==> src/rtl/param_sched_if.sv <==
// -----------------------------------------------------------------------------
// param_sched_if
// Bundle between the parameter-fetch sequencer and its neighbours.
// Signal names match the block's documented port list.
//
//   start, abort          : run control from the top-level control FSM
//   base_addr, count      : run range, latched on start
//   en_get_param          : enable to get_param
//   current_finish        : get_param finished the current set
//   position              : get_param execution position, captured on finish
//   item_valid/item_ready : result handshake to the downstream engine
//   item_idx/addr/pos     : result payload
//   busy, done, err       : run status
//
// Modports:
//   master : the sequencer itself (param_sched)
//   slave  : the surrounding control / get_param / downstream side
// -----------------------------------------------------------------------------
interface param_sched_if #(
    parameter int ADDR_W = 12
);
    logic              start;
    logic              abort;
    logic [ADDR_W-1:0] base_addr;
    logic [ADDR_W-1:0] count;
    logic              en_get_param;
    logic              current_finish;
    logic [3:0]        position;
    logic              item_valid;
    logic              item_ready;
    logic [ADDR_W-1:0] item_idx;
    logic [ADDR_W-1:0] item_addr;
    logic [3:0]        item_pos;
    logic              busy;
    logic              done;
    logic              err;

    modport master (
        input  start, abort, base_addr, count, current_finish, position, item_ready,
        output en_get_param, item_valid, item_idx, item_addr, item_pos, busy, done, err
    );

    modport slave (
        output start, abort, base_addr, count, current_finish, position, item_ready,
        input  en_get_param, item_valid, item_idx, item_addr, item_pos, busy, done, err
    );
endinterface

==> src/rtl/param_sched.sv <==
// -----------------------------------------------------------------------------
// param_sched
// Parameter-fetch sequencer. Walks base_addr .. base_addr+count-1, enables
// get_param once per set, waits for current_finish, then offers the captured
// (index, address, position) on a valid/ready handshake.
//
// Ports:
//   clk    : clock, rising edge
//   rst    : synchronous, active-high reset
//   ps_if  : param_sched_if.master (see interface file for signal list)
//
// Optional feature macro: PARAM_SCHED_TIMEOUT_EN
//   defined   -> TO_W-bit WAIT watchdog; expiry ends the run with done+err
//   undefined -> WAIT waits indefinitely, err tied low
//
// state  | meaning
// -------+------------------------------------------------------------
// IDLE   | no run; start sampled here
// LAUNCH | en_get_param raised; current_finish ignored (may be stale)
// WAIT   | en_get_param held; waiting for current_finish
// HAND   | item_valid held with stable payload until item_ready
// DONE   | one-cycle done pulse, then IDLE
// -----------------------------------------------------------------------------
module param_sched #(
    parameter int ADDR_W = 12,
    parameter int TO_W   = 8
) (
    input  logic          clk,
    input  logic          rst,
    param_sched_if.master ps_if
);

    typedef enum logic [2:0] {
        S_IDLE,
        S_LAUNCH,
        S_WAIT,
        S_HAND,
        S_DONE
    } state_t;

    state_t            state_q, state_d;
    logic [ADDR_W-1:0] base_q, base_d;
    logic [ADDR_W-1:0] count_q, count_d;
    logic [ADDR_W-1:0] idx_q, idx_d;
    logic [ADDR_W-1:0] item_idx_q, item_idx_d;
    logic [ADDR_W-1:0] item_addr_q, item_addr_d;
    logic [3:0]        item_pos_q, item_pos_d;
    logic              en_q, en_d;
    logic              valid_q, valid_d;
    logic              busy_q, busy_d;
    logic              done_q, done_d;

`ifdef PARAM_SCHED_TIMEOUT_EN
    logic [TO_W-1:0]   to_q, to_d;
    logic [TO_W-1:0]   to_inc;
    logic              err_q, err_d;

    assign to_inc = to_q + 1'b1;
`endif

    always_comb begin
        state_d     = state_q;
        base_d      = base_q;
        count_d     = count_q;
        idx_d       = idx_q;
        item_idx_d  = item_idx_q;
        item_addr_d = item_addr_q;
        item_pos_d  = item_pos_q;
`ifdef PARAM_SCHED_TIMEOUT_EN
        to_d        = to_q;
        err_d       = 1'b0;
`endif

        case (state_q)
            S_IDLE: begin
                if (ps_if.start) begin
                    if (ps_if.count != '0) begin
                        base_d  = ps_if.base_addr;
                        count_d = ps_if.count;
                        idx_d   = '0;
                        state_d = S_LAUNCH;
                    end else begin
                        state_d = S_DONE;
                    end
                end
            end
            S_LAUNCH: begin
`ifdef PARAM_SCHED_TIMEOUT_EN
                to_d    = '0;
`endif
                state_d = S_WAIT;
            end
            S_WAIT: begin
                if (ps_if.current_finish) begin
                    item_idx_d  = idx_q;
                    item_addr_d = base_q + idx_q;
                    item_pos_d  = ps_if.position;
                    state_d     = S_HAND;
                end
`ifdef PARAM_SCHED_TIMEOUT_EN
                // Expire on the WAIT cycle that would bring the count to all-ones.
                else if (to_inc == {TO_W{1'b1}}) begin
                    err_d   = 1'b1;
                    state_d = S_DONE;
                end else begin
                    to_d = to_inc;
                end
`endif
            end
            S_HAND: begin
                if (ps_if.item_ready) begin
                    if (idx_q == count_q - 1'b1) begin
                        state_d = S_DONE;
                    end else begin
                        idx_d   = idx_q + 1'b1;
                        state_d = S_LAUNCH;
                    end
                end
            end
            S_DONE: begin
                state_d = S_IDLE;
            end
            default: begin
                state_d = S_IDLE;
            end
        endcase

        if (ps_if.abort && (state_q != S_IDLE)) begin
            state_d = S_IDLE;
`ifdef PARAM_SCHED_TIMEOUT_EN
            err_d   = 1'b0;
`endif
        end

        // Outputs are registered images of the next state.
        en_d    = (state_d == S_LAUNCH) || (state_d == S_WAIT);
        valid_d = (state_d == S_HAND);
        busy_d  = (state_d != S_IDLE);
        done_d  = (state_d == S_DONE);
    end

    always_ff @(posedge clk) begin
        if (rst) begin
            state_q     <= S_IDLE;
            base_q      <= '0;
            count_q     <= '0;
            idx_q       <= '0;
            item_idx_q  <= '0;
            item_addr_q <= '0;
            item_pos_q  <= '0;
            en_q        <= 1'b0;
            valid_q     <= 1'b0;
            busy_q      <= 1'b0;
            done_q      <= 1'b0;
`ifdef PARAM_SCHED_TIMEOUT_EN
            to_q        <= '0;
            err_q       <= 1'b0;
`endif
        end else begin
            state_q     <= state_d;
            base_q      <= base_d;
            count_q     <= count_d;
            idx_q       <= idx_d;
            item_idx_q  <= item_idx_d;
            item_addr_q <= item_addr_d;
            item_pos_q  <= item_pos_d;
            en_q        <= en_d;
            valid_q     <= valid_d;
            busy_q      <= busy_d;
            done_q      <= done_d;
`ifdef PARAM_SCHED_TIMEOUT_EN
            to_q        <= to_d;
            err_q       <= err_d;
`endif
        end
    end

    assign ps_if.en_get_param = en_q;
    assign ps_if.item_valid   = valid_q;
    assign ps_if.item_idx     = item_idx_q;
    assign ps_if.item_addr    = item_addr_q;
    assign ps_if.item_pos     = item_pos_q;
    assign ps_if.busy         = busy_q;
    assign ps_if.done         = done_q;
`ifdef PARAM_SCHED_TIMEOUT_EN
    assign ps_if.err          = err_q;
`else
    assign ps_if.err          = 1'b0;
`endif

endmodule

==> src/flat_wrapper.sv <==
// flat-port wrapper written by rule: the top's interface ports become plain ports
module param_sched_flat 
#(
    parameter int ADDR_W = 12,
    parameter int TO_W   = 8
)
  (clk, rst, ps_if_start, ps_if_abort, ps_if_base_addr, ps_if_count, ps_if_current_finish, ps_if_position, ps_if_item_ready, ps_if_en_get_param, ps_if_item_valid, ps_if_item_idx, ps_if_item_addr, ps_if_item_pos, ps_if_busy, ps_if_done, ps_if_err);
  param_sched_if #(.ADDR_W(ADDR_W)) ps_if_i ();
  input  logic clk;
  input  logic rst;
  input wire logic [$bits(ps_if_i.start)-1:0] ps_if_start;
  input wire logic [$bits(ps_if_i.abort)-1:0] ps_if_abort;
  input wire logic [$bits(ps_if_i.base_addr)-1:0] ps_if_base_addr;
  input wire logic [$bits(ps_if_i.count)-1:0] ps_if_count;
  input wire logic [$bits(ps_if_i.current_finish)-1:0] ps_if_current_finish;
  input wire logic [$bits(ps_if_i.position)-1:0] ps_if_position;
  input wire logic [$bits(ps_if_i.item_ready)-1:0] ps_if_item_ready;
  output wire logic [$bits(ps_if_i.en_get_param)-1:0] ps_if_en_get_param;
  output wire logic [$bits(ps_if_i.item_valid)-1:0] ps_if_item_valid;
  output wire logic [$bits(ps_if_i.item_idx)-1:0] ps_if_item_idx;
  output wire logic [$bits(ps_if_i.item_addr)-1:0] ps_if_item_addr;
  output wire logic [$bits(ps_if_i.item_pos)-1:0] ps_if_item_pos;
  output wire logic [$bits(ps_if_i.busy)-1:0] ps_if_busy;
  output wire logic [$bits(ps_if_i.done)-1:0] ps_if_done;
  output wire logic [$bits(ps_if_i.err)-1:0] ps_if_err;
  assign ps_if_i.start = ps_if_start;
  assign ps_if_i.abort = ps_if_abort;
  assign ps_if_i.base_addr = ps_if_base_addr;
  assign ps_if_i.count = ps_if_count;
  assign ps_if_i.current_finish = ps_if_current_finish;
  assign ps_if_i.position = ps_if_position;
  assign ps_if_i.item_ready = ps_if_item_ready;
  assign ps_if_en_get_param = ps_if_i.en_get_param;
  assign ps_if_item_valid = ps_if_i.item_valid;
  assign ps_if_item_idx = ps_if_i.item_idx;
  assign ps_if_item_addr = ps_if_i.item_addr;
  assign ps_if_item_pos = ps_if_i.item_pos;
  assign ps_if_busy = ps_if_i.busy;
  assign ps_if_done = ps_if_i.done;
  assign ps_if_err = ps_if_i.err;
  param_sched #(.ADDR_W(ADDR_W), .TO_W(TO_W)) u_core (.clk(clk), .rst(rst), .ps_if(ps_if_i));
endmodule
==> config.mk <==
export PLATFORM = asap7
export DESIGN_NAME = param_sched_flat
export DESIGN_NICKNAME = d
export VERILOG_FILES = /design/src/rtl/param_sched_if.sv /design/src/rtl/param_sched.sv /design/src/flat_wrapper.sv
export SDC_FILE = /design/constraint.sdc
export NUM_CORES = 1
export LEC_CHECK = 0
export ABC_AREA = 1
export BUFFER_PORTS_ARGS = -buffer_cell BUFx3_ASAP7_75t_R
export CORE_ASPECT_RATIO = 1.75
export CORE_MARGIN = 3
export CORE_UTILIZATION = 60
export CORNER = WC
export CTS_BUF_LIST = BUFx8_ASAP7_75t_R
export DETAILED_ROUTE_END_ITERATION = 10
export PLACE_DENSITY = 0.83
export SYNTH_ARGS = -nofsm -noshare
export SYNTH_HDL_FRONTEND = slang
export SYNTH_SLANG_ARGS = --single-unit
==> constraint.sdc <==
# times in ps, capacitances in fF
create_clock -name clk -period 900 [get_ports clk]
set_clock_uncertainty 10 [all_clocks]
set_input_delay 180 -clock clk [delete_from_list [all_inputs] [get_ports clk]]
set_output_delay 180 -clock clk [all_outputs]
set_load 10 [all_outputs]
* Yosys cells after proc, flatten, opt, wreduce, memory -nomap -nowiden
Index checks and enable logic that the tools add are counted.
W data, S select, Z words.
** Storage, ports and cells
- Memories :: 0
- Latch bits :: 0
- Bits in writable memories :: 0
- ROM bits :: 0
- Logic and storage cells :: 48
- Input bits :: 34
- Flip-flop bits (word level) :: 71
** Cells by class
- Multiplexer cells :: 12
- Eq/ne operators :: 12
- Reductions and logical operators :: 10
- Shift operators :: 0
- Multiply operators :: 0
- Order comparisons :: 0
- Divide/modulo/power cells :: 0
- Bitwise operators :: 0
- Add/sub/neg operators :: 3
** Operator list (count)
- $mux W12 :: 4
- $pmux W12 S2 :: 1
- $mux W3 :: 6
- $add A12 B1 Y12 const B :: 1
- $add A12 B12 Y12 :: 1
- $eq A12 B12 Y1 :: 1
- $eq A3 B2 Y1 const B :: 4
- $pmux W3 S4 :: 1
- $reduce_bool A12 Y1 :: 1
- $sub A12 B1 Y12 const B :: 1
- $eq A3 B1 Y1 const B :: 2
- $ne A2 B2 Y1 const B :: 3
- $reduce_bool A3 Y1 :: 2
- $reduce_and A5 Y1 :: 1
- $eq A3 B3 Y1 const B :: 1
- $logic_not A3 Y1 :: 1
- $reduce_and A3 Y1 :: 1
- $ne A2 B1 Y1 const B :: 1
- $reduce_and A2 Y1 :: 1
- $reduce_bool A2 Y1 :: 1
- $logic_and A1 B1 Y1 :: 1
- $logic_or A1 B1 Y1 :: 1

* Depth between registers and ports, before layout
Gate-level depths: netlist of run 1.
- Word-level depth :: 8
- Mapped depth :: 16
- Depth with buffers taken out :: 15

* Least setup slack after synthesis of run 1
OpenSTA, ideal clock, no wires.
- Kind :: flip-flop to flip-flop
- From :: reg u_core.idx_q[0]
- To :: reg u_core.item_addr_q[10] (netlist: u_core.ps_if.item_addr[10])
- Arrival :: 599.1 ps
- Cell stages (with the launch flop) :: 16
- Period minus slack after synthesis :: 639.1 ps
- Setup slack :: 260.9 ps
- Required time :: 860.0 ps
- Library setup time :: 30.0 ps
- Cell sequence :: DFFHQNx1 -> BUFx2 -> NOR2x1 -> FAx1 -> INVx1 -> AO22x1 -> OA22x2 -> FAx1 -> INVx1 -> FAx1 -> OA211x2 -> AO21x1 -> NOR2x1 -> OAI22x1 -> XOR2x2 -> AOI21x1
** On the way
- Longest elaborated chain between the ends :: 1
** Ends and longest elaborated chain
- from (decl) :: line param_sched.sv:44 : logic [ADDR_W-1:0] idx_q, idx_d;
- from (signal assigned) :: line param_sched.sv:163 : idx_q <= idx_d;
- $add A12 B12 Y12 :: line param_sched.sv:96 : item_addr_d = base_q + idx_q;
- to (signal assigned) :: line param_sched.sv:165 : item_addr_q <= item_addr_d;
- to (decl) :: line param_sched.sv:46 : logic [ADDR_W-1:0] item_addr_q, item_addr_d;
No other way between the ends.
A chain may end at the register's enable or synchronous reset.

* Worst setup path after layout of run 1
Same ends and word-level chain as after synthesis.

==> results of run 1 <==
cell families after synthesis:
family | after synthesis | share of synthesized area
other | 1 | 0.000710
AOI/OAI and AO/OA | 153 | 0.272
xor gates and xnor gates | 28 | 0.0729
DFF | 70 | 0.332
buffers and inverters | 128 | 0.121
and+or+nand+nor | 120 | 0.189
adders and majority gates | 4 | 0.0133
final timing paths:
| path | from | endpoint | slack (ps) | cells after the start |
|---|---|---|---|---|
| min | u_core.ps_if.item_addr[2]$_SDFFE_PP0P_ | u_core.ps_if.item_addr[2]$_SDFFE_PP0P_ | 69 | 1 |
| max | u_core.idx_q[0]$_SDFFE_PP0P_ | u_core.ps_if.item_addr[10]$_SDFFE_PP0P_ | 216 | 14 |
| max reg2reg | u_core.idx_q[0]$_SDFFE_PP0P_ | u_core.ps_if.item_addr[10]$_SDFFE_PP0P_ | 216 | 14 |
| min reg2reg | u_core.ps_if.item_addr[2]$_SDFFE_PP0P_ | u_core.ps_if.item_addr[2]$_SDFFE_PP0P_ | 69 | 1 |
area by class of cell:
type	count	area, µm²	share of cell area
multi-input combinational	305	33.7	0.492
sequential	70	20.4	0.298
timing repair buffer	69	6.02	0.0879
inverter	79	3.53	0.0515
tap	96	2.80	0.0409
clock buffer	9	1.57	0.0230
clock inverter	7	0.408	0.00596
tie	1	0.0437	0.000639
cell usage after synthesis, types with 5 or more instances:
| cell type | count | area, µm² |
|---|---|---|
| OA211x2 | 25 | 2.92 |
| OA21x2 | 50 | 5.10 |
| XNOR2x2 | 5 | 0.802 |
| AOI21x1 | 31 | 3.62 |
| AO21x1 | 20 | 1.75 |
| AND2x2 | 10 | 0.875 |
| DFFHQNx1 | 70 | 20.4 |
| INVx1 | 76 | 3.32 |
| OR3x1 | 6 | 0.525 |
| NAND3x1 | 9 | 1.44 |
| NOR2x1 | 24 | 2.10 |
| BUFx2 | 43 | 3.13 |
| XOR2x2 | 23 | 3.69 |
| OAI21x1 | 19 | 2.22 |
| NAND2x1 | 48 | 4.20 |
| AND3x1 | 11 | 0.962 |
per-layer routing:
layer / up-vias / global-route usage / wire, µm
M1: 1660 / - / -
M2: 2189 / 0.0921 / 384
M3: 152 / 0.124 / 647
M4: 56 / 0.0254 / 102
M5: 0 / 0.0254 / 74
M6: 0 / 0 / 0
M7: - / 0 / 0
state kept, by name, summed over array words and instances, names as in the netlist:
signal                     flops
u_core.ps_if.item_idx         12
u_core.state_q                 3
u_core.ps_if.item_pos          4
u_core.base_q                 12
u_core.idx_q                  12
u_core.count_q                12
u_core.ps_if.item_valid        1
u_core.ps_if.en_get_param      1
u_core.ps_if.busy              1
u_core.ps_if.item_addr        12
power by group through the flow:
| stage | Sequential, µW | Combinational (µW) | Clock (µW) |
|---|---|---|---|
| floorplan | 83.7 | 41.7 | 0 |
| global placement | 84.3 | 45.3 | 0 |
| detailed placement | 84.3 | 45.9 | 0 |
| CTS | 82.0 | 46.0 | 54.5 |
| global route | 82.2 | 48.0 | 56.9 |
| finish | 81.9 | 45.8 | 54.6 |
per-stage QoR:
step	hold WS, ps	utilization	power, µW
4_1_cts	69.2	0.694	183
6_report	69.1	0.694	182
3_5_place_dp	68.8	0.674	130
2_1_floorplan	65.6	-	125
3_3_place_gp	68.0	0.674	130
5_1_grt	72.0	0.694	187
worst max-delay path, cell delays in order, from the launching register on:
cell and delay, ps:
DFFHQNx1 114, NOR2x1 42, FAx1 37, INVx1 35, AO22x1 45, OA22x2 41, FAx1 45, INVx1 39
FAx1 52, OA211x2 55, AO21x1 32, NOR2x1 22, OAI22x1 23, XOR2x2 49, AOI21x1 17
==> metrics.md, run 1 <==
| Metric | Value |
|---|---|
| Setup TNS Final | 0 ps |
| Drt wl/cell | roughly 1.9 µm |
| Hold buffers post-CTS | 0 |
| CTS clock-pin slew for the worst setup and hold paths | ~23 ps |
| Post-DR vias/cell | 6.38 |
| Pin count of the biggest net entering global routing | 39 |
| Setup bufs post-CTS | 0 |
| Synthesis-to-layout area growth | 11.2% |
| Status | finished, final reports clean |
| HP Class | flop to flop |
| Cells after Synth | between 500 and 600 |
| Layout Cell Area excl Fill | 68.5 µm² |
| Slew margin rel. | 0.414 |
| Max-cap violation count | 0 |
| Setup repair after global routing missed its margin | no |
| Top FF cell, synth | DFFHQNx1 |
| Root Buffer | BUFx8 |
| Initial Utilization | 0.624 |
| Place WS | roughly 220 ps |
| Worst Path Class, Setup | flop to flop |
| Placed Cells incl. Taps | between 600 and 700 |
| Vias | between 4000 and 5000 |
| Synth Warn # | 1 |
| Ratio of cells with drive above 1 in the final layout | 0.387 |
| TritonCTS clock tree | done |
| Routed WL | roughly 1.2 mm |
| Cell row count | 48 |
| Synthesized area | a little over 60 µm² |
| Final net count | around 570 |
| Core area | 98.7 µm² |
| H-Tree Depth | 3 |
| Switch Pwr | 55.1 µW |
| CP endpoint kind | flop |
| Clk pwr share | 0.299 |
| # diodes | 0 |
| Final worst slack | roughly 220 ps |
| TritonRoute pass-1 iters | 4 |
| Number of global-route vias before repair | roughly 3900 |
| Final Max Slew Viols | 0 |
| CTS max path bufs | 2 |
| Sw frac | 0.302 |
| Worst Path Arrival | 726 ps |
| # IOs | 67 |
| Minimum clock period | 684 ps |
| Final Hold Fails | 0 |
| TritonCTS buffer count | 9 |
| WP data required | 941 ps |
| FMAX | around 1500 MHz |
| Fraction of registers with async set or reset after synthesis | 0 |
| Die area | ~260 µm² |
| Cell area power density | ~2700 mW/mm² |
| Final ANT Viol Nets | 0 |
| Most common cell after layout, fill and taps aside | INVx1 |
| Final period util | 0.760 |
| Maximum VDD drop | 0.000788 V |
| Sequential Power Share | 0.449 |
| GRT Residual Overflow | 0 |
| Combinational cell fraction of total power | 0.251 |
| Startpoint Class | flop |
| Number of remaining DRC errors | 0 |
| Worst skew pair latency | 76 ps |
| Endpoints failing setup | 0 |
| Post-Layout Cell Count | about 640 |
| Synth Register Bits | 70 |
| Leading cell types in the layout, fill and taps excluded | INVx1, DFFHQNx1, BUFx3, OA21x2, NAND2x1 |
| DIE HEIGHT | 19.4 µm |
| Slew @ Worst Pin | 188 ps |
| Placer Congestion | ~0.54 |
| Post-CTS resize count | 0 |
| Register area share after synthesis | 0.332 |
| Internal power | between 100 and 150 µW |
| DP Area | between 60 and 70 µm² |
| Initial DRC Count | 73 |
| P_leak | 0.868 µW |
| Horiz. Die Dim | between 10 and 15 µm |
| Syn avg cell area | about 0.12 µm² |
| Filler instances | approximately 550 |
| IO Port Bufs | 65 |
| Cell variety after synth | 30 |
| First-pass GRT wire length | between 1.5 and 2 mm |
| # clock sinks | 70 |
| Syn Nets | approximately 540 |
| Total track usage | 0.0555 |
| CP max FO | 6 |
| Post-DP HPWL | about 1000 µm |
Power figures use the tool's default switching activity.
==> run 2, diff against run 1 <==
clock period = 690 ps   (was 900 ps; I/O delays follow)
==> run 2 against run 1 <==
Against the previous run: worst hold slack worse by 0.058 ps; non-clock buffer count up 3; largest power group unchanged; critical path depth unchanged; count of clock-buffer cells in the layout up 1.
==> metrics.md, run 2 (same netlist as run 1, synthesis figures left out) <==
| Metric | Value |
|---|---|
| PnR Total Power | 241 µW (was 182 µW) |
| Placed Cells incl. Taps | 623 (was 620) |
| CP max FO | 3 (was 6) |
| Status | finished, final reports clean (unchanged) |
| Synthesis-to-layout area growth | 11.8% (was 11.2%) |
| Root Buffer | BUFx8 (unchanged) |
| Post-Route Utilization | 0.698 (was 0.694) |
| M4 Wirelength | 118 µm (was 102 µm) |
| FMAX | 1530 MHz (was 1460 MHz) |
| HP Class | flop to flop (unchanged) |
| # diodes | 0 (unchanged) |
| H-Tree Depth | 3 (unchanged) |
| IO Port Bufs | 65 (unchanged) |
| Combinational cell fraction of total power | 0.250 (was 0.251) |
| Setup TNS Final | 0 ps (unchanged) |
| Post-DR vias/cell | 6.41 (was 6.38) |
| Reg area | 20.4 µm² (unchanged) |
| GRT Residual Overflow | 0 (unchanged) |
| TritonCTS buffer count | 9 (unchanged) |
| Hold buffers post-CTS | 0 (unchanged) |
| Final ANT Viol Nets | 0 (unchanged) |
| Clk pwr share | 0.306 (was 0.299) |
| Vias | 4080 (was 4057) |
| Area of the multi-input gates | 33.7 µm² (unchanged) |
| Maximum VDD drop | 0.000954 V (was 0.000788 V) |
| Slew margin rel. | 0.291 (was 0.414) |
| P_leak | 0.878 µW (was 0.868 µW) |
| Sw frac | 0.296 (was 0.302) |
| Setup bufs post-CTS | 0 (unchanged) |
| Switch Pwr | 71.2 µW (was 55.1 µW) |
| Cell row count | 48 (unchanged) |
| Initial DRC Count | 116 (was 73) |
| Worst Path Arrival | 694 ps (was 726 ps) |
| Most common cell after layout, fill and taps aside | INVx1 (unchanged) |
| Routed WL | 1.23 mm (was 1.21 mm) |
| # clock sinks | 70 (unchanged) |
| TritonCTS clock tree | done (unchanged) |
| Minimum clock period | 653 ps (was 684 ps) |
| Sequential Power Share | 0.444 (was 0.449) |
| Initial Utilization | 0.624 (unchanged) |
| Horiz. Die Dim | 13.7 µm (unchanged) |
| WP data required | 731 ps (was 941 ps) |
| Startpoint Class | flop (unchanged) |
| Post-CTS resize count | 0 (unchanged) |
| Cell area power density | 3490 mW/mm² (was 2660 mW/mm²) |
| CTS max path bufs | 2 (unchanged) |
| Max layer used | M5 (unchanged) |
| Max-cap violation count | 0 (unchanged) |
| DR WL M3 | 687 µm (was 647 µm) |
| Pin count of the biggest net entering global routing | 49 (was 39) |
| Number of global-route vias before repair | 4024 (was 3905) |
| Final net count | 576 (was 573) |
| Core area | 98.7 µm² (unchanged) |
| Internal power | 168 µW (was 126 µW) |
| First-pass GRT wire length | 1.93 mm (was 1.89 mm) |
| CTS clock-pin slew for the worst setup and hold paths | 23 ps (about the same) |
| Slew @ Worst Pin | 227 ps (was 188 ps) |
| TritonRoute pass-1 iters | 6 (was 4) |
| Total track usage | 0.0568 (was 0.0555) |
| Filler instances | 538 (was 547) |
| # IOs | 67 (unchanged) |
| Setup repair after global routing missed its margin | no (unchanged) |
| M2 WL | 373 µm (was 384 µm) |
| Worst Hold Slack | 69.0 ps (was 69.1 ps) |
| Worst skew pair latency | 76 ps (about the same) |
| Final Max Slew Viols | 0 (unchanged) |
| Die area | 265 µm² (unchanged) |
| Leading cell types in the layout, fill and taps excluded | INVx1, DFFHQNx1, BUFx3, OA21x2, NAND2x1 (unchanged) |
| DIE HEIGHT | 19.4 µm (unchanged) |
| Number of remaining DRC errors | 0 (unchanged) |
| Post-DP HPWL | 993 µm (was 980 µm) |
| Placer Congestion | 0.531 (was 0.536) |
| Worst Path Class, Setup | flop to flop (unchanged) |
| Ratio of cells with drive above 1 in the final layout | 0.394 (was 0.387) |
| Final Hold Fails | 0 (unchanged) |
| Drt wl/cell | 1.94 µm (was 1.90 µm) |
| Endpoints failing setup | 0 (unchanged) |
| Post-Layout Cell Count | 637 (was 636) |
| CP endpoint kind | flop (unchanged) |
| Final period util | 0.947 (was 0.760) |
-- run 2: changes by cell type in the layout (fill, tap and decap cells not counted) --
cell,delta
BUFx2,+2
BUFx6f,+1
BUFx8,+1
INVx1,-3
INVx2,-1
INVx3,+1
-- run 2: metrics by stage --
step,area [µm²],setup slack [ps]
finish,68.8,36.9
global route,68.8,10.1
CTS,68.8,37.1
detailed placement,66.8,38.0
global placement,66.8,52.0
floorplan,61.6,50.9
-- run 2: worst paths after layout --
path                                           from                                 endpoint  slack, ps  cells after the start
max                    u_core.idx_q[1]$_SDFFE_PP0P_  u_core.ps_if.item_addr[10]$_SDFFE_PP0P_         37                     14
min          u_core.ps_if.item_addr[5]$_SDFFE_PP0P_   u_core.ps_if.item_addr[5]$_SDFFE_PP0P_         69                      1
max reg2reg            u_core.idx_q[1]$_SDFFE_PP0P_  u_core.ps_if.item_addr[10]$_SDFFE_PP0P_         37                     14
min reg2reg  u_core.ps_if.item_addr[5]$_SDFFE_PP0P_   u_core.ps_if.item_addr[5]$_SDFFE_PP0P_         69                      1
-- run 2: power by group through the flow --
stage	combinational [µW]	sequential, µW	clock [µW]
2_1_floorplan	54.2	109	0
4_1_cts	60.2	107	74.3
6_report	60.2	107	73.5
3_5_place_dp	60.0	110	0
5_1_grt	62.8	107	77.6
3_3_place_gp	59.0	110	0
-- run 2: cell type report --
type	instances	area share
Multi-Input combinational cell	305	0.490
Sequential cell	70	0.297
Timing Repair Buffer	72	0.0917
Inverter	79	0.0513
Tap cell	96	0.0407
Clock buffer	10	0.0254
Clock inverter	4	0.00424
Tie cell	1	0.000635
-- run 2: critical path, cell delays in order (launching register included) --
cell,delay (ps)
DFFHQNx1,95
INVx1,34
FAx1,37
INVx1,35
AO22x1,46
OA22x2,42
FAx1,43
INVx1,40
FAx1,51
OA211x2,55
AO21x1,32
NOR2x1,21
OAI22x1,22
XOR2x2,49
AOI21x1,18
-- run 2: layer usage --
layer / vias to the layer above / GRT usage
M6: 0 / 0
M7: - / 0
M3: 182 / 0.130
M1: 1664 / -
M5: 0 / 0.0217
M2: 2185 / 0.0950
M4: 49 / 0.0262
==> run 3, diff against run 2 <==
CELL_PAD_IN_SITES_DETAIL_PLACEMENT = 1   (was default)
CELL_PAD_IN_SITES_GLOBAL_PLACEMENT = 1   (was default)
CORE_UTILIZATION = 47   (was 60)
TNS_END_PERCENT = 1   (was default)
==> run 3 against run 2 <==
Against the previous run: total power rose by 4.4%; sequential share of layout area fell by 0.38 points; non-clock buffer count rose by 1; critical path depth did not move; fmax fell by 0.80%; critical path type unchanged; largest cell class unchanged.
==> metrics.md, run 3 (same netlist as run 1, synthesis figures left out) <==
| Metric | Value |
|---|---|
| # clock sinks | 70 (unchanged) |
| Max layer used | M5 (unchanged) |
| Max incr delay on CP | 94 ps (was 95 ps) |
| Slew @ Worst Pin | 203 ps (was 227 ps) |
| Number of remaining DRC errors | 0 (unchanged) |
| Crit. Startpoint | u_core.idx_q[1]$_SDFFE_PP0P_ (unchanged) |
| Vias | 4008 (was 4080) |
| DIE HEIGHT | 21.1 µm (was 19.4 µm) |
| Filler instances | 915 (was 538) |
| Total track usage | 0.0527 (was 0.0568) |
| Placer Congestion | 0.533 (was 0.531) |
| Cell area power density | 3600 mW/mm² (was 3490 mW/mm²) |
| Layout Cell Area excl Fill | 69.7 µm² (was 68.8 µm²) |
| P_leak | 0.888 µW (was 0.878 µW) |
| Endpoints failing setup | 0 (unchanged) |
| Number of global-route vias before repair | 4200 (was 4024) |
| Post-Route Utilization | 0.547 (was 0.698) |
| Horiz. Die Dim | 14.7 µm (was 13.7 µm) |
| Cell row count | 55 (was 48) |
| Minimum clock period | 658 ps (was 653 ps) |
| Sequential Power Share | 0.425 (was 0.444) |
| Slew margin rel. | 0.366 (was 0.291) |
| Final net count | 577 (was 576) |
| # IOs | 67 (unchanged) |
| GRT Residual Overflow | 0 (unchanged) |
| FMAX | 1520 MHz (was 1530 MHz) |
| M4 Wirelength | 79 µm (was 118 µm) |
| CTS max path bufs | 2 (unchanged) |
| M2 WL | 433 µm (was 373 µm) |
| WP data required | 732 ps (was 731 ps) |
| Drt wl/cell | 2.02 µm (was 1.94 µm) |
| Setup TNS Final | 0 ps (unchanged) |
| Combinational cell fraction of total power | 0.239 (was 0.250) |
| DR WL M3 | 727 µm (was 687 µm) |
| Core area | 128 µm² (was 98.7 µm²) |
| CTS clock-pin slew for the worst setup and hold paths | 23 ps (about the same) |
| Internal power | 177 µW (was 168 µW) |
| CP max FO | 3 (unchanged) |
| Hold Startpoint | u_core.ps_if.item_addr[4]$_SDFFE_PP0P_ (was u_core.ps_if.item_addr[5]$_SDFFE_PP0P_) |
| Worst skew pair latency | 76 ps (about the same) |
| Worst Path Arrival | 700 ps (was 694 ps) |
| DP Area | 67.2 µm² (was 66.8 µm²) |
| Clk pwr share | 0.336 (was 0.306) |
| Startpoint Class | flop (unchanged) |
| Initial DRC Count | 85 (was 116) |
| IO Port Bufs | 65 (unchanged) |
| First-pass GRT wire length | 2.10 mm (was 1.93 mm) |
| Pin count of the biggest net entering global routing | 49 (unchanged) |
| Worst Hold Slack | 68.2 ps (was 69.0 ps) |
| H-Tree Depth | 3 (unchanged) |
| TritonRoute pass-1 iters | 3 (was 6) |
| Worst Path Class, Setup | flop to flop (unchanged) |
| Reg2reg start | u_core.idx_q[1]$_SDFFE_PP0P_ (unchanged) |
| CP endpoint kind | flop (unchanged) |
| Sw frac | 0.293 (was 0.296) |
| Die area | 310 µm² (was 265 µm²) |
| Root Buffer | BUFx8 (unchanged) |
| CP Cell Sequence | INVx1 -> FAx1 -> INVx1 -> AO22x1 -> OA22x2 -> FAx1 -> INVx1 -> FAx1 -> OA211x2 -> AO21x1 -> NOR2x1 -> OAI22x1 -> XOR2x2 -> AOI21x1 (unchanged) |
| Ratio of cells with drive above 1 in the final layout | 0.397 (was 0.394) |
| Post-Layout Cell Count | 654 (was 637) |
| Routed WL | 1.32 mm (was 1.23 mm) |
| Placed Cells incl. Taps | 637 (was 623) |
| CP max-delay cell | DFFHQNx1 (unchanged) |
| Post-DP HPWL | 1.08 mm (was 993 µm) |
| Switch Pwr | 73.7 µW (was 71.2 µW) |
| HP Class | flop to flop (unchanged) |
| # diodes | 0 (unchanged) |
| Initial Utilization | 0.483 (was 0.624) |
| TritonCTS clock tree | done (unchanged) |
| Max-cap violation count | 0 (unchanged) |
| Post-DR vias/cell | 6.13 (was 6.41) |
| Final Hold Fails | 0 (unchanged) |
| Setup repair after global routing missed its margin | no (unchanged) |
| Final Max Slew Viols | 0 (unchanged) |
| Maximum VDD drop | 0.00104 V (was 0.000954 V) |
| Final period util | 0.954 (was 0.947) |
| Synthesis-to-layout area growth | 13.2% (was 11.8%) |
| Status | finished, final reports clean (unchanged) |
| TritonCTS buffer count | 9 (unchanged) |
| Most common cell after layout, fill and taps aside | INVx1 (unchanged) |
| Final ANT Viol Nets | 0 (unchanged) |
| Leading cell types in the layout, fill and taps excluded | INVx1, DFFHQNx1, BUFx3, OA21x2, NAND2x1 (unchanged) |
## run 3: area by class of cell
cell class                      instances  area [µm²]  area share
Multi-Input combinational cell        305        33.7       0.483
Sequential cell                        70        20.4       0.293
Timing Repair Buffer                   73        6.39      0.0916
Clock buffer                           12        2.10      0.0301
Inverter                               79        3.53      0.0506
Tap cell                              110        3.21      0.0460
Clock inverter                          4       0.350     0.00502
Tie cell                                1      0.0437    0.000627
## run 3: power groups by stage
| stage | clock network, µW | logic [µW] | registers, µW |
|---|---|---|---|
| floorplan | 0 | 54.2 | 109 |
| CTS | 85.1 | 60.6 | 107 |
| global route | 88.9 | 63.3 | 107 |
| finish | 84.3 | 60.0 | 107 |
| detailed placement | 0 | 60.4 | 110 |
| global placement | 0 | 59.5 | 110 |
## run 3: final timing paths
kind / endpoint / slack [ps] / cells past startpoint
worst min-delay path: u_core.ps_if.item_addr[4]$_SDFFE_PP0P_ / 68 / 1
worst max-delay path: u_core.ps_if.item_addr[10]$_SDFFE_PP0P_ / 32 / 14
worst min register to register: u_core.ps_if.item_addr[4]$_SDFFE_PP0P_ / 68 / 1
worst max register to register: u_core.ps_if.item_addr[10]$_SDFFE_PP0P_ / 32 / 14
## run 3: timing repair
action	in CTS	in global routing
resized for setup	0	0
setup endpoints to repair	0	1
hold buffers	0	0
setup buffers	0	1
## run 3: worst max-delay path: cells and delay by family (launching register included)
family	cells	cell delay, ps
simple gates	1	22
flops	1	94
xor+xnor	1	49
buf+inv	3	111
fa+ha+maj	3	134
compound gates	6	213
## run 3: routing by layer
| metal | global-route usage | vias to the layer above |
|---|---|---|
| M7 | 0 | - |
| M6 | 0 | 0 |
| M5 | 0.0232 | 0 |
| M4 | 0.0200 | 47 |
| M3 | 0.120 | 123 |
| M2 | 0.0895 | 2171 |
| M1 | - | 1667 |
## run 3: stage by stage
| stage | worst slack (ps) | total power [µW] |
|---|---|---|
| after floorplan | 50.9 | 163 |
| after global placement | 50.5 | 169 |
| after detailed placement | 33.8 | 170 |
| after CTS | 29.8 | 253 |
| after global routing | 1.85 | 259 |
| final | 31.7 | 251 |
